--- src/rtl/multicycle_control_fsm.sv ---
// multicycle_control_fsm
//   Main control unit for the multicycle MIPS core. Decodes opcode/funct held in
//   the instruction register and, one state per cycle, drives the datapath mux
//   selects, register enables and memory strobes. Also counts retired instructions.
//
//   state | meaning
//   ------+-------------------------------------------------------------
//     0   | FETCH  : read imem, load IR, PC <= PC + 4
//     1   | DECODE : branch target into ALUOut, dispatch on opcode
//     2   | MEMADR : effective address for lw/sw
//     3   | MEMRD  : data memory read (MDR captures)
//     4   | MEMWB  : MDR -> rt                                   (retires)
//     5   | MEMWR  : data memory write                           (retires)
//     6   | EXEC   : R-type ALU operation
//     7   | RWB    : ALUOut -> rd                                (retires)
//     8   | BRANCH : compare, conditional PC <= ALUOut           (retires)
//     9   | JUMP   : PC <= jump target                           (retires)
//    10   | IEXEC  : immediate ALU operation
//    11   | IWB    : ALUOut -> rt                                (retires)
//
// Ports
//   clk, reset            clock, synchronous active-high reset
//   i_opcode, i_funct     IR[31:26], IR[5:0]
//   i_zero                ALU zero flag (same cycle)
//   o_pc_src, o_alu_src_a, o_alu_src_b, o_alu_ctl   datapath selects
//   o_pc_write .. o_mem_to_reg                       enables / strobes
//   o_state               current state code
//   o_illegal_op          pulse while leaving an illegal decode
//   o_instret             retired-instruction counter (wraps)

module multicycle_control_fsm #(
  parameter int CNT_W = 32
) (
  input  logic             clk,
  input  logic             reset,
  input  logic [5:0]       i_opcode,
  input  logic [5:0]       i_funct,
  input  logic             i_zero,
  output logic [1:0]       o_pc_src,
  output logic [1:0]       o_alu_src_a,
  output logic [2:0]       o_alu_src_b,
  output logic [3:0]       o_alu_ctl,
  output logic             o_pc_write,
  output logic             o_ir_write,
  output logic             o_alu_out_en,
  output logic             o_mem_read_i,
  output logic             o_mem_read,
  output logic             o_mem_write,
  output logic             o_reg_write,
  output logic             o_reg_dst,
  output logic             o_mem_to_reg,
  output logic [3:0]       o_state,
  output logic             o_illegal_op,
  output logic [CNT_W-1:0] o_instret
);

  typedef enum logic [3:0] {
    S_FETCH  = 4'd0,
    S_DECODE = 4'd1,
    S_MEMADR = 4'd2,
    S_MEMRD  = 4'd3,
    S_MEMWB  = 4'd4,
    S_MEMWR  = 4'd5,
    S_EXEC   = 4'd6,
    S_RWB    = 4'd7,
    S_BRANCH = 4'd8,
    S_JUMP   = 4'd9,
    S_IEXEC  = 4'd10,
    S_IWB    = 4'd11
  } state_t;

  localparam logic [3:0] ALU_AND = 4'b0000;
  localparam logic [3:0] ALU_OR  = 4'b0001;
  localparam logic [3:0] ALU_ADD = 4'b0010;
  localparam logic [3:0] ALU_SUB = 4'b0110;
  localparam logic [3:0] ALU_SLT = 4'b0111;
  localparam logic [3:0] ALU_SLL = 4'b1000;
  localparam logic [3:0] ALU_SRL = 4'b1001;

  // br/bne mark the BRANCH state so pc_write can be qualified by the live zero flag.
  typedef struct packed {
    logic [1:0] pc_src;
    logic [1:0] src_a;
    logic [2:0] src_b;
    logic [3:0] alu;
    logic       pc_write;
    logic       br;
    logic       bne;
    logic       ir_write;
    logic       alu_out_en;
    logic       mem_read_i;
    logic       mem_read;
    logic       mem_write;
    logic       reg_write;
    logic       reg_dst;
    logic       mem_to_reg;
  } ctl_t;

  state_t           r_state;
  ctl_t             r_ctl;
  logic [CNT_W-1:0] r_instret;
  state_t           w_next;
  logic             w_op_legal;
  logic             w_funct_legal;
  logic             w_retire;

  function automatic ctl_t decode(state_t s, logic [5:0] op, logic [5:0] fn);
    ctl_t c;
    c = '0;
    case (s)
      S_FETCH: begin
        c.mem_read_i = 1'b1;
        c.ir_write   = 1'b1;
        c.alu        = ALU_ADD;
        c.pc_src     = 2'b01;
        c.pc_write   = 1'b1;
      end
      S_DECODE: begin
        c.src_b      = 3'b011;
        c.alu        = ALU_ADD;
        c.alu_out_en = 1'b1;
      end
      S_MEMADR: begin
        c.src_a      = 2'b01;
        c.src_b      = 3'b010;
        c.alu        = ALU_ADD;
        c.alu_out_en = 1'b1;
      end
      S_MEMRD: c.mem_read  = 1'b1;
      S_MEMWB: c.reg_write = 1'b1;
      S_MEMWR: c.mem_write = 1'b1;
      S_EXEC: begin
        // shifts take the shift amount on port A instead of Reg_A
        c.src_a      = (fn == 6'h00 || fn == 6'h02) ? 2'b10 : 2'b01;
        c.src_b      = 3'b001;
        c.alu_out_en = 1'b1;
        case (fn)
          6'h20:   c.alu = ALU_ADD;
          6'h22:   c.alu = ALU_SUB;
          6'h24:   c.alu = ALU_AND;
          6'h25:   c.alu = ALU_OR;
          6'h2A:   c.alu = ALU_SLT;
          6'h00:   c.alu = ALU_SLL;
          6'h02:   c.alu = ALU_SRL;
          default: c.alu = ALU_AND;
        endcase
      end
      S_RWB: begin
        c.reg_write  = 1'b1;
        c.reg_dst    = 1'b1;
        c.mem_to_reg = 1'b1;
      end
      S_BRANCH: begin
        c.src_a  = 2'b01;
        c.src_b  = 3'b001;
        c.alu    = ALU_SUB;
        c.pc_src = 2'b10;
        c.br     = 1'b1;
        c.bne    = (op == 6'h05);
      end
      S_JUMP: c.pc_write = 1'b1;
      S_IEXEC: begin
        c.src_a      = 2'b01;
        c.alu_out_en = 1'b1;
        case (op)
          6'h0C: begin c.src_b = 3'b100; c.alu = ALU_AND; end
          6'h0D: begin c.src_b = 3'b100; c.alu = ALU_OR;  end
          default: begin c.src_b = 3'b010; c.alu = ALU_ADD; end
        endcase
      end
      S_IWB: begin
        c.reg_write  = 1'b1;
        c.mem_to_reg = 1'b1;
      end
      default: c = '0;
    endcase
    return c;
  endfunction

  always_comb begin
    w_op_legal = 1'b0;
    case (i_opcode)
      6'h23, 6'h2B, 6'h00, 6'h04, 6'h05, 6'h02, 6'h08, 6'h0C, 6'h0D: w_op_legal = 1'b1;
      default: w_op_legal = 1'b0;
    endcase
  end

  always_comb begin
    w_funct_legal = 1'b0;
    case (i_funct)
      6'h20, 6'h22, 6'h24, 6'h25, 6'h2A, 6'h00, 6'h02: w_funct_legal = 1'b1;
      default: w_funct_legal = 1'b0;
    endcase
  end

  always_comb begin
    w_next = S_FETCH;
    case (r_state)
      S_FETCH: w_next = S_DECODE;
      S_DECODE: begin
        case (i_opcode)
          6'h23, 6'h2B:        w_next = S_MEMADR;
          6'h00:               w_next = S_EXEC;
          6'h04, 6'h05:        w_next = S_BRANCH;
          6'h02:               w_next = S_JUMP;
          6'h08, 6'h0C, 6'h0D: w_next = S_IEXEC;
          default:             w_next = S_FETCH;
        endcase
      end
      S_MEMADR: w_next = (i_opcode == 6'h2B) ? S_MEMWR : S_MEMRD;
      S_MEMRD:  w_next = S_MEMWB;
      S_EXEC:   w_next = w_funct_legal ? S_RWB : S_FETCH;
      S_IEXEC:  w_next = S_IWB;
      default:  w_next = S_FETCH;
    endcase
  end

  assign w_retire = (r_state == S_MEMWB) || (r_state == S_MEMWR) || (r_state == S_RWB) ||
                    (r_state == S_BRANCH) || (r_state == S_JUMP) || (r_state == S_IWB);

  // Outputs are registered from the next state so they line up with r_state.
  always_ff @(posedge clk) begin
    if (reset) begin
      r_state   <= S_FETCH;
      r_ctl     <= decode(S_FETCH, i_opcode, i_funct);
      r_instret <= '0;
    end else begin
      r_state <= w_next;
      r_ctl   <= decode(w_next, i_opcode, i_funct);
      if (w_retire) r_instret <= r_instret + CNT_W'(1);
    end
  end

  // Everything except the debug state and the counter is held at zero during reset.
  assign o_pc_src     = reset ? 2'b00  : r_ctl.pc_src;
  assign o_alu_src_a  = reset ? 2'b00  : r_ctl.src_a;
  assign o_alu_src_b  = reset ? 3'b000 : r_ctl.src_b;
  assign o_alu_ctl    = reset ? 4'b0000 : r_ctl.alu;
  assign o_pc_write   = ~reset & (r_ctl.br ? (r_ctl.bne ? ~i_zero : i_zero) : r_ctl.pc_write);
  assign o_ir_write   = ~reset & r_ctl.ir_write;
  assign o_alu_out_en = ~reset & r_ctl.alu_out_en;
  assign o_mem_read_i = ~reset & r_ctl.mem_read_i;
  assign o_mem_read   = ~reset & r_ctl.mem_read;
  assign o_mem_write  = ~reset & r_ctl.mem_write;
  assign o_reg_write  = ~reset & r_ctl.reg_write;
  assign o_reg_dst    = ~reset & r_ctl.reg_dst;
  assign o_mem_to_reg = ~reset & r_ctl.mem_to_reg;
  assign o_state      = r_state;
  assign o_instret    = r_instret;
  assign o_illegal_op = ~reset & (((r_state == S_DECODE) & ~w_op_legal) |
                                  ((r_state == S_EXEC) & ~w_funct_legal));

endmodule

--- config.mk ---
export PLATFORM = ihp-sg13g2
export DESIGN_NAME = multicycle_control_fsm
export DESIGN_NICKNAME = d
export VERILOG_FILES = /design/src/rtl/multicycle_control_fsm.sv
export SDC_FILE = /design/constraint.sdc
export NUM_CORES = 1
export LEC_CHECK = 0
export BUFFER_PORTS_ARGS = -buffer_cell sg13g2_buf_2
export CAP_MARGIN = 20
export CORE_ASPECT_RATIO = 1.2
export CORE_UTILIZATION = 55
export CTS_BUF_LIST = sg13g2_buf_8
export CTS_CLUSTER_DIAMETER = 40
export DETAILED_ROUTE_END_ITERATION = 10
export PLACE_DENSITY = 0.91
export RECOVER_POWER = 100
export SLEW_MARGIN = 20
export SYNTH_ARGS = -nofsm -noshare
export SYNTH_HDL_FRONTEND = slang
export SYNTH_SLANG_ARGS = --single-unit
--- constraint.sdc ---
create_clock -name clk -period 2.1 [get_ports clk]
set_clock_uncertainty 0.1 [all_clocks]
set_input_delay 0.105 -clock clk [delete_from_list [all_inputs] [get_ports clk]]
set_output_delay 0.105 -clock clk [all_outputs]
set_load 0.1 [all_outputs]
==> results.md, run 1 <==
* Switching share of power at 0.1660
* Largest net degree at the start of global routing at 9
* Crit path DAT at 1.75 ns
* Clk pwr share at 0.253
* DRC violations left at 0
* DRT iter0 DRCs at 234
* Overall routing resource usage at 0.08003
* Antenna viol nets, final at 0
* Final wirelength at 10,310 µm
* Tap Count at 0
* CP max stage cell: nor4_1
* Final antenna diode count at 0
* Setup TNS at 0 ns
* Internal Power at 0.001811 W
* Setup ws final at 0.3015 ns
* Hold Buf Count CTS at 1
* CP Max Fanout at 8
* CTS Sinks at 56
* Nets at 497
* Skew-Pair Late Insertion Delay at 0.17 ns
* Detailed Routing Iterations Pass 1 at 4
* Multi-input gate area at 2493 µm²
* Most frequent cells in the layout: 73 x buf_1, 56 x dfrbpq_1, 56 x tiehi
* Initial Util at 0.5726
* Hold WC Path Type: in2reg
* Clock transition at path regs at 0.03 ns
* Via/cell ratio at 5.523
* Headroom to the max-slew limit at 0.8235
* Startpoint types: flop
* Placed Area at 6545 µm²
* RSZ-0062 raised after global routing: false
* Max Cap Viol at 0
* Syn-to-layout area delta at 20.39%
* Fmax at 556.0 MHz
* Setup Buffers After CTS at 0
* Pre-CTS WS at 0.4231 ns
* Yosys synthesis warning count at 1
* Tmin final at 1.799 ns
* Cell area after layout at 6653 µm²
* Root buffer cell: buf_8
* Critical Path Sink Type: flop
* CTS H-tree depth at 3
* Tcrit/Tclk final at 0.8564
* Pwr/cell area at 326.3 nW/µm²
* Synth cell types at 34
* VDD IR max at 2.421 mV
* Net Sw Power at 0.0003604 W
* Share of layout cells above drive strength 1 at 0.05625
* Die X at 126.5 µm
* Vias in the first global route at 2,547
* Commonest non-fill, non-tap cell in the layout: buf_1
* Routability cong. at 0.5159
* Max-fanout violation count at 0
* Top Ports at 72
* Filler Cell Count at 498
* Syn Area/Cell at 16.16 µm²
* Sequential cell area at 2743 µm²
* DIE AREA at 18,320 µm²
* Synthesized flop and latch total at 56
* Flop pwr share at 0.672
* Grt ovf at 0
* Slew Viols, Final at 0
* Mapped Area at 5527 µm²
* WL/cell at 21.47 µm
* Die Y at 144.8 µm
* WP data required at 2.05 ns
* Initial antenna violation count at 0
* Std-Cell Rows at 28
* Lkg Pwr at 211.2 nW
* Port Buffers at 71
* Detailed Place HPWL at 8329 µm
* Bufs on Longest Clock Path at 2
* Total CTS buffers at 9
* Final hold viol count at 0
* Comb pwr share at 0.075
* CTS tree: done
* Status: completed
* Syn Inst Count at 342
* CP Class: reg2reg
* First-pass GRT wire length at 16,490 µm
* Final setup violation count at 0
* Core Box Area at 9653 µm²
* CTS resizes at 0
* Post-synthesis sequential area ratio at 0.4964
* Worst-Margin Slew at 0.4426 ns
* Overall Power at 0.002171 W
* Crit path largest cell delay at 0.30 ns
* CP Cell Sequence: xor2_1, and4_1, nand4_1, nor4_1, nand3_1, a21oi_1
* Vias at 2,651
[metal layers]
layer   global-route usage  up-vias  wire length [µm]
Metal1                   -     1415                 -
Metal3              0.1046       66              3790
Metal5                   0        -                 0
Metal4            0.001506        0               262
Metal2              0.2277     1170              6255
[cells in the mapped netlist]
master | count | area (µm²)
dfrbpq_1 | 56 | 2743
nor2_1 | 51 | 370.1
inv_1 | 23 | 125.2
xnor2_1 | 23 | 333.8
nor2b_1 | 21 | 190.5
nor3_1 | 19 | 172.4
nand2_1 | 17 | 123.4
a21oi_1 | 14 | 127.0
buf_1 | 11 | 79.83
nand4_1 | 11 | 119.8
nand3_1 | 10 | 90.72
o21ai_1 | 9 | 81.65
xor2_1 | 9 | 130.6
nand2b_1 | 8 | 72.58
nor4_1 | 8 | 87.09
a21o_1 | 7 | 88.91
and2_1 | 7 | 63.50
and3_1 | 7 | 88.91
or2_1 | 4 | 36.29
or3_1 | 4 | 50.80
and4_1 | 3 | 43.55
nand3b_1 | 3 | 38.10
or4_1 | 3 | 43.55
a22oi_1 | 2 | 21.70
buf_8 | 2 | 47.17
nor4_2 | 2 | 43.55
a21oi_2 | 1 | 14.52
a221oi_1 | 1 | 14.52
and4_2 | 1 | 16.33
buf_4 | 1 | 14.52
mux2_1 | 1 | 18.14
or2_2 | 1 | 10.89
or4_2 | 1 | 16.33
tiehi | 1 | 7.258
[flip-flops by register name, summed over array words and instances (netlist names)]
name	count
o_instret	32
r_ctl	20
o_state	4
[power groups by stage]
stage | sequential, W | combinational, W | clock (W)
after floorplan | 0.00148 | 0.000109 | 0
after global placement | 0.00147 | 0.000160 | 0
after detailed placement | 0.00147 | 0.000162 | 0
after CTS | 0.00146 | 0.000164 | 0.000567
after global routing | 0.00146 | 0.000177 | 0.000603
final | 0.00146 | 0.000163 | 0.000550
[critical path, delay by kind of cell (launching register included)]
family / cells / cell delay [ns]
compound gates: 1 / 0.09
flops: 1 / 0.26
simple gates: 4 / 1.01
xor+xnor: 1 / 0.21
[per-stage QoR]
stage	hold WS [ns]	instances	util
final	0.04682	480	0.6893
after global routing	0.04288	480	0.6893
after detailed placement	0.1811	470	0.6780
after global placement	0.1760	470	0.6780
after floorplan	0.09877	397	-
after CTS	0.03383	480	0.7017
[worst paths after layout]
check,from,to,slack (ns),cells past startpoint
max,o_state[2],o_instret[30],0.30,6
min reg2reg,o_instret[27],o_instret[27],0.23,2
min,i_funct[1],r_ctl[13],0.05,3
max reg2reg,o_state[2],o_instret[30],0.30,6
[kinds of logic after synthesis]
kind of cell,after synthesis,synth area share
mux,1,0.003283
compound gates,34,0.06302
simple gates,181,0.3037
buf+inv,37,0.04826
flops,56,0.4964
xor+xnor,32,0.08405
other cells,1,0.001313
[area by class of cell]
class,count,share of cell area
Clock buffer,9,0.03191
Inverter,23,0.01882
Multi-Input combinational cell,248,0.3747
Sequential cell,56,0.4123
Tie cell,56,0.06109
Timing Repair Buffer,88,0.1012
Power figures use the tool's default switching activity.
==> inputs of run 2 (changes only) <==
- CTS_BUF_LIST: sg13g2_buf_8 -> sg13g2_buf_4
- CTS_CLUSTER_DIAMETER: 40 -> unset
- SLEW_MARGIN: 20 -> unset
==> run 2 against run 1 <==
  * Core utilization fell by 0.55 points
  * Critical endpoint unchanged
  * Largest power group unchanged
  * Fmax fell by 0.44%
  * Hold slack got worse by 0.027 ns
  * Setup slack got worse by 0.0080 ns
==> results.md, run 2 (same netlist as run 1, synthesis figures left out) <==
* Status: completed
* Slew Viols, Final at 0 (unchanged)
* Commonest non-fill, non-tap cell in the layout: buf_1
* Total CTS buffers at 9 (unchanged)
* CP Class: reg2reg
* Die Y at 144.8 µm (unchanged)
* Detailed Routing Iterations Pass 1 at 4 (unchanged)
* Lkg Pwr at 212.6 nW (+0.67%)
* CTS tree: done
* Setup Buffers After CTS at 0 (unchanged)
* Overall routing resource usage at 0.07809 (-0.001937)
* Nets at 499 (+0.40%)
* Core Box Area at 9653 µm² (unchanged)
* Tcrit/Tclk final at 0.8603 (+0.003819)
* Fmax at 553.5 MHz (-0.44%)
* Initial Util at 0.5726 (unchanged)
* Grt ovf at 0 (unchanged)
* DRC violations left at 0 (unchanged)
* Crit path DAT at 1.82 ns (+0.07 ns)
* Overall Power at 0.001980 W (-8.8%)
* CTS H-tree depth at 3 (unchanged)
* Max FFs per register at 32 (unchanged)
* DRT iter0 DRCs at 266 (+14%)
* Final antenna diode count at 0 (unchanged)
* VDD IR max at 2.879 mV (+19%)
* Top Ports at 72 (unchanged)
* Std-Cell Rows at 28 (unchanged)
* Root buffer cell: buf_4
* Via/cell ratio at 5.475 (-0.87%)
* Tmin final at 1.807 ns (+0.008020 ns)
* Startpoint types: flop
* Max-fanout violation count at 0 (unchanged)
* Hold WC Path Type: in2reg
* Final hold viol count at 0 (unchanged)
* Most frequent cells in the layout: 75 x buf_1, 56 x dfrbpq_1, 56 x tiehi
* Max Cap Viol at 0 (unchanged)
* DIE AREA at 18,320 µm² (unchanged)
* Worst-Margin Slew at 0.4541 ns (+0.01141 ns)
* Clock transition at path regs at 0.05 ns (+0.02 ns)
* Final wirelength at 10,060 µm (-2.4%)
* CP Max Fanout at 8 (unchanged)
* Skew-Pair Late Insertion Delay at 0.24 ns (+0.07 ns)
* Headroom to the max-slew limit at 0.8189 (-0.004550)
* CTS Sinks at 56 (unchanged)
* Routability cong. at 0.5159 (unchanged)
* Port Buffers at 71 (unchanged)
* Final setup violation count at 0 (unchanged)
* Critical Path Sink Type: flop
* Bufs on Longest Clock Path at 2 (unchanged)
* Antenna viol nets, final at 0 (unchanged)
* Syn-to-layout area delta at 19.44%
* Vias in the first global route at 2,523 (-0.94%)
* Pwr/cell area at 300.0 nW/µm² (-8.1%)
* Initial antenna violation count at 0 (unchanged)
* Share of layout cells above drive strength 1 at 0.05187 (-0.004383)
* Tap Count at 0 (unchanged)
* Setup TNS at 0 ns (unchanged)
* Die X at 126.5 µm (unchanged)
* Vias at 2,639 (-0.45%)
* Detailed Place HPWL at 8329 µm (unchanged)
* WL/cell at 20.86 µm (-2.8%)
* WP data required at 2.12 ns (+0.07 ns)
* Largest net degree at the start of global routing at 9 (unchanged)
* First-pass GRT wire length at 16,190 µm (-1.8%)
* RSZ-0062 raised after global routing: false
[run 2: cell count changes in the layout (fill, tap and decap cells not counted), sizes merged]
cell and delta:
dlygate4sd3 +2
[run 2: timing repair]
item	4_1_cts	5_1_grt
hold buffers	3	0
resized for setup	0	0
endpoints found under the hold margin	5	0
[run 2: per-layer routing]
metal / part of all wire / wire, µm / vias to the layer above / track usage
Metal1: - / - / 1420 / -
Metal2: 0.59 / 5946 / 1124 / 0.2241
Metal3: 0.37 / 3685 / 95 / 0.1016
Metal4: 0.042 / 424 / 0 / 0
Metal5: 0 / 0 / - / 0
[run 2: worst max-delay path, cell delays in order, from the launching register on]
cell and delay, ns:
dfrbpq_1 0.27, xor2_1 0.22, and4_1 0.29, nand4_1 0.27
nor4_1 0.30, nand3_1 0.15, a21oi_1 0.09
[run 2: path summary, 6_finish.rpt]
path | slack [ns] | end | depth (start not counted) | from
setup / recovery | 0.29 | o_instret[30] | 6 | o_state[2]
hold / removal | 0.02 | r_ctl[8] | 3 | i_opcode[3]
setup reg to reg | 0.29 | o_instret[30] | 6 | o_state[2]
hold reg to reg | 0.24 | o_instret[27] | 2 | o_instret[27]
[run 2: final cells by class]
cell class	count	area (µm²)
fillers	500	3052
flip-flops and latches	56	2743
multi-input cells	248	2493
repair buffers	90	702.2
tie cells	56	406.4
clock buffers	9	130.6
inverters	23	125.2
[run 2: where the power goes]
| part | internal [W] | switching (W) |
|---|---|---|
| registers | 0.00145 | 0.00000275 |
| clock network | 0.000158 | 0.000206 |
| logic | 0.0000417 | 0.000123 |
| total | 0.00165 | 0.000332 |
[run 2: per-stage QoR]
stage,util,hold slack (ns),instances,worst slack (ns),area [µm²]
5_1_grt,0.6838,0.01324,482,0.1203,6601
3_3_place_gp,0.6780,0.1760,470,0.4845,6545
2_1_floorplan,-,0.09877,397,0.2316,5926
6_report,0.6838,0.02007,482,0.2934,6601
4_1_cts,0.6966,0.008788,482,0.4079,6724
3_5_place_dp,0.6780,0.1811,470,0.4231,6545
==> inputs of run 3 (changes only) <==
- PLACE_DENSITY: 0.91 -> 0.86
==> run 3 against run 2 <==
  * Clock power hardly changed
  * Count of clock-buffer cells in the layout unchanged
  * Global-route usage is essentially flat
  * Wire length rose by 1.3%
  * Critical path type is now reg2out
  * Cell area about the same
==> results.md, run 3 (same netlist as run 1, synthesis figures left out) <==
* Lkg Pwr at 210.3 nW (-1.1%)
* First-pass GRT wire length at 16,390 µm (+1.2%)
* Detailed Routing Iterations Pass 1 at 4 (unchanged)
* Setup TNS at 0 ns (unchanged)
* Status: completed
* Std-Cell Rows at 28 (unchanged)
* VDD IR max at 4.519 mV (+57%)
* DR WL Metal3 at 3687 µm (about the same)
* Initial Util at 0.5726 (unchanged)
* DRC violations left at 0 (unchanged)
* Root buffer cell: buf_4
* Headroom to the max-slew limit at 0.8251 (+0.006206)
* Crit path DAT at 1.54 ns (-0.28 ns)
* Wire length on Metal4 at 408 µm (-3.8%)
* Antenna viol nets, final at 0 (unchanged)
* Critical Path Start: o_state[2]
* Setup Buffers After CTS at 0 (unchanged)
* WL/cell at 21.18 µm (+1.5%)
* Largest net degree at the start of global routing at 9 (unchanged)
* CTS tree: done
* Via/cell ratio at 5.455 (-0.36%)
* WL Metal2 at 6091 µm (+2.4%)
* Hold WC Path Type: in2reg
* CP Class: reg2out
* RSZ-0062 raised after global routing: false
* Comb pwr share at 0.083 (about the same)
* Port Buffers at 71 (unchanged)
* Hold_sp: i_opcode[3]
* Initial antenna violation count at 0 (unchanged)
* Most frequent cells in the layout: 73 x buf_1, 56 x dfrbpq_1, 56 x tiehi
* Flop pwr share at 0.732 (about the same)
* Switching share of power at 0.1685 (+0.0009514)
* Tmin final at 1.745 ns (-0.06196 ns)
* Internal Power at 0.001648 W (about the same)
* DIE AREA at 18,320 µm² (unchanged)
* Final setup violation count at 0 (unchanged)
* Skew-Pair Late Insertion Delay at 0.22 ns (-0.02 ns)
* Post-route insts no fill at 481 (-0.21%)
* DRT iter0 DRCs at 185 (-30%)
* CP Max Fanout at 8 (unchanged)
* Top Ports at 72 (unchanged)
* Fmax at 573.2 MHz (+3.6%)
* Slew Viols, Final at 0 (unchanged)
* Detailed Place HPWL at 8369 µm (+0.47%)
* Bufs on Longest Clock Path at 2 (unchanged)
* CTS resizes at 0 (unchanged)
* Filler Cell Count at 512 (+2.4%)
* Net Sw Power at 0.0003341 W (+0.67%)
* Die X at 126.5 µm (unchanged)
* Share of layout cells above drive strength 1 at 0.05613 (+0.004266)
* Clock transition at path regs at 0.05 ns (about the same)
* WP data required at 1.89 ns (-0.23 ns)
* Worst-Margin Slew at 0.4385 ns (-0.01556 ns)
* Max Cap Viol at 0 (unchanged)
* Max-fanout violation count at 0 (unchanged)
* Clk pwr share at 0.185 (about the same)
* Final antenna diode count at 0 (unchanged)
* Total CTS buffers at 9 (unchanged)
* Grt ovf at 0 (unchanged)
* Critical Path Sink Type: output pin
* Vias in the first global route at 2,606 (+3.3%)
* Final wirelength at 10,190 µm (+1.3%)
* Die Y at 144.8 µm (unchanged)
* Setup ws final at 0.3554 ns (+0.06196 ns)
* Commonest non-fill, non-tap cell in the layout: buf_1
* Pwr/cell area at 300.1 nW/µm² (about the same)
* Final hold viol count at 0 (unchanged)
* Max FFs per register at 32 (unchanged)
* CTS H-tree depth at 3 (unchanged)
* Overall routing resource usage at 0.07859 (+0.0004981)
* Routability cong. at 0.4938 (-4.3%)
* Core Box Area at 9653 µm² (unchanged)
* Tap Count at 0 (unchanged)
* Syn-to-layout area delta at 19.53% (about the same)
* Tcrit/Tclk final at 0.8308 (-0.02950)
* Startpoint types: flop
* Nets at 498 (-0.20%)
* Inst Count DP at 469 (-0.21%)
* Vias at 2,624 (-0.57%)
* Pre-CTS WS at 0.4111 ns (-0.01205 ns)
* FF-to-FF Start: o_state[2]
* CTS Sinks at 56 (unchanged)
run 3: metrics by stage:
step	power, W	utilization	cell area (µm²)	hold WS, ns
3_5_place_dp	0.001634	0.6774	6539	0.1849
4_1_cts	0.001996	0.6961	6719	0.003801
2_1_floorplan	0.001591	-	5926	0.09877
3_3_place_gp	0.001631	0.6774	6539	0.1777
6_report	0.001983	0.6844	6606	0.01991
5_1_grt	0.002043	0.6844	6606	0.005389
run 3: layout make-up:
| type | count | area (µm²) | area share |
|---|---|---|---|
| inverter | 23 | 125.2 | 0.01895 |
| multi-input combinational | 248 | 2504 | 0.3790 |
| clock buffer | 9 | 130.6 | 0.01977 |
| sequential | 56 | 2743 | 0.4153 |
| tie | 56 | 406.4 | 0.06152 |
| timing repair buffer | 89 | 696.7 | 0.1055 |
run 3: repair_timing:
action	in CTS	in global routing
hold endpoints to repair	4	0
endpoints found under the setup margin	0	0
hold buffers	3	0
run 3: power groups by stage:
stage	combinational [W]	sequential (W)	clock, W
after floorplan	0.000109	0.00148	0
after global placement	0.000160	0.00147	0
after detailed placement	0.000162	0.00147	0
after CTS	0.000165	0.00145	0.000379
after global routing	0.000177	0.00145	0.000416
final	0.000164	0.00145	0.000367
run 3: layer usage:
metal   global-route usage  share of wire
Metal4                   0          0.040
Metal3              0.1018           0.36
Metal2              0.2262           0.60
Metal5                   0              0
run 3: worst max-delay path: stages, from the launching register on:
cell and delay (ns):
dfrbpq_1 0.25, nor3_1 0.35, and2_1 0.22, a21oi_1 0.08, nor2_1 0.06, buf_1 0.35
run 3: path summary, 6_finish.rpt:
check                                     end  slack [ns]  depth (start not counted)
worst max register to register  o_instret[30]        0.36                          6
worst min-delay path                 r_ctl[8]        0.02                          3
worst min register to register  o_instret[16]        0.24                          2
worst max-delay path             o_illegal_op        0.36                          5
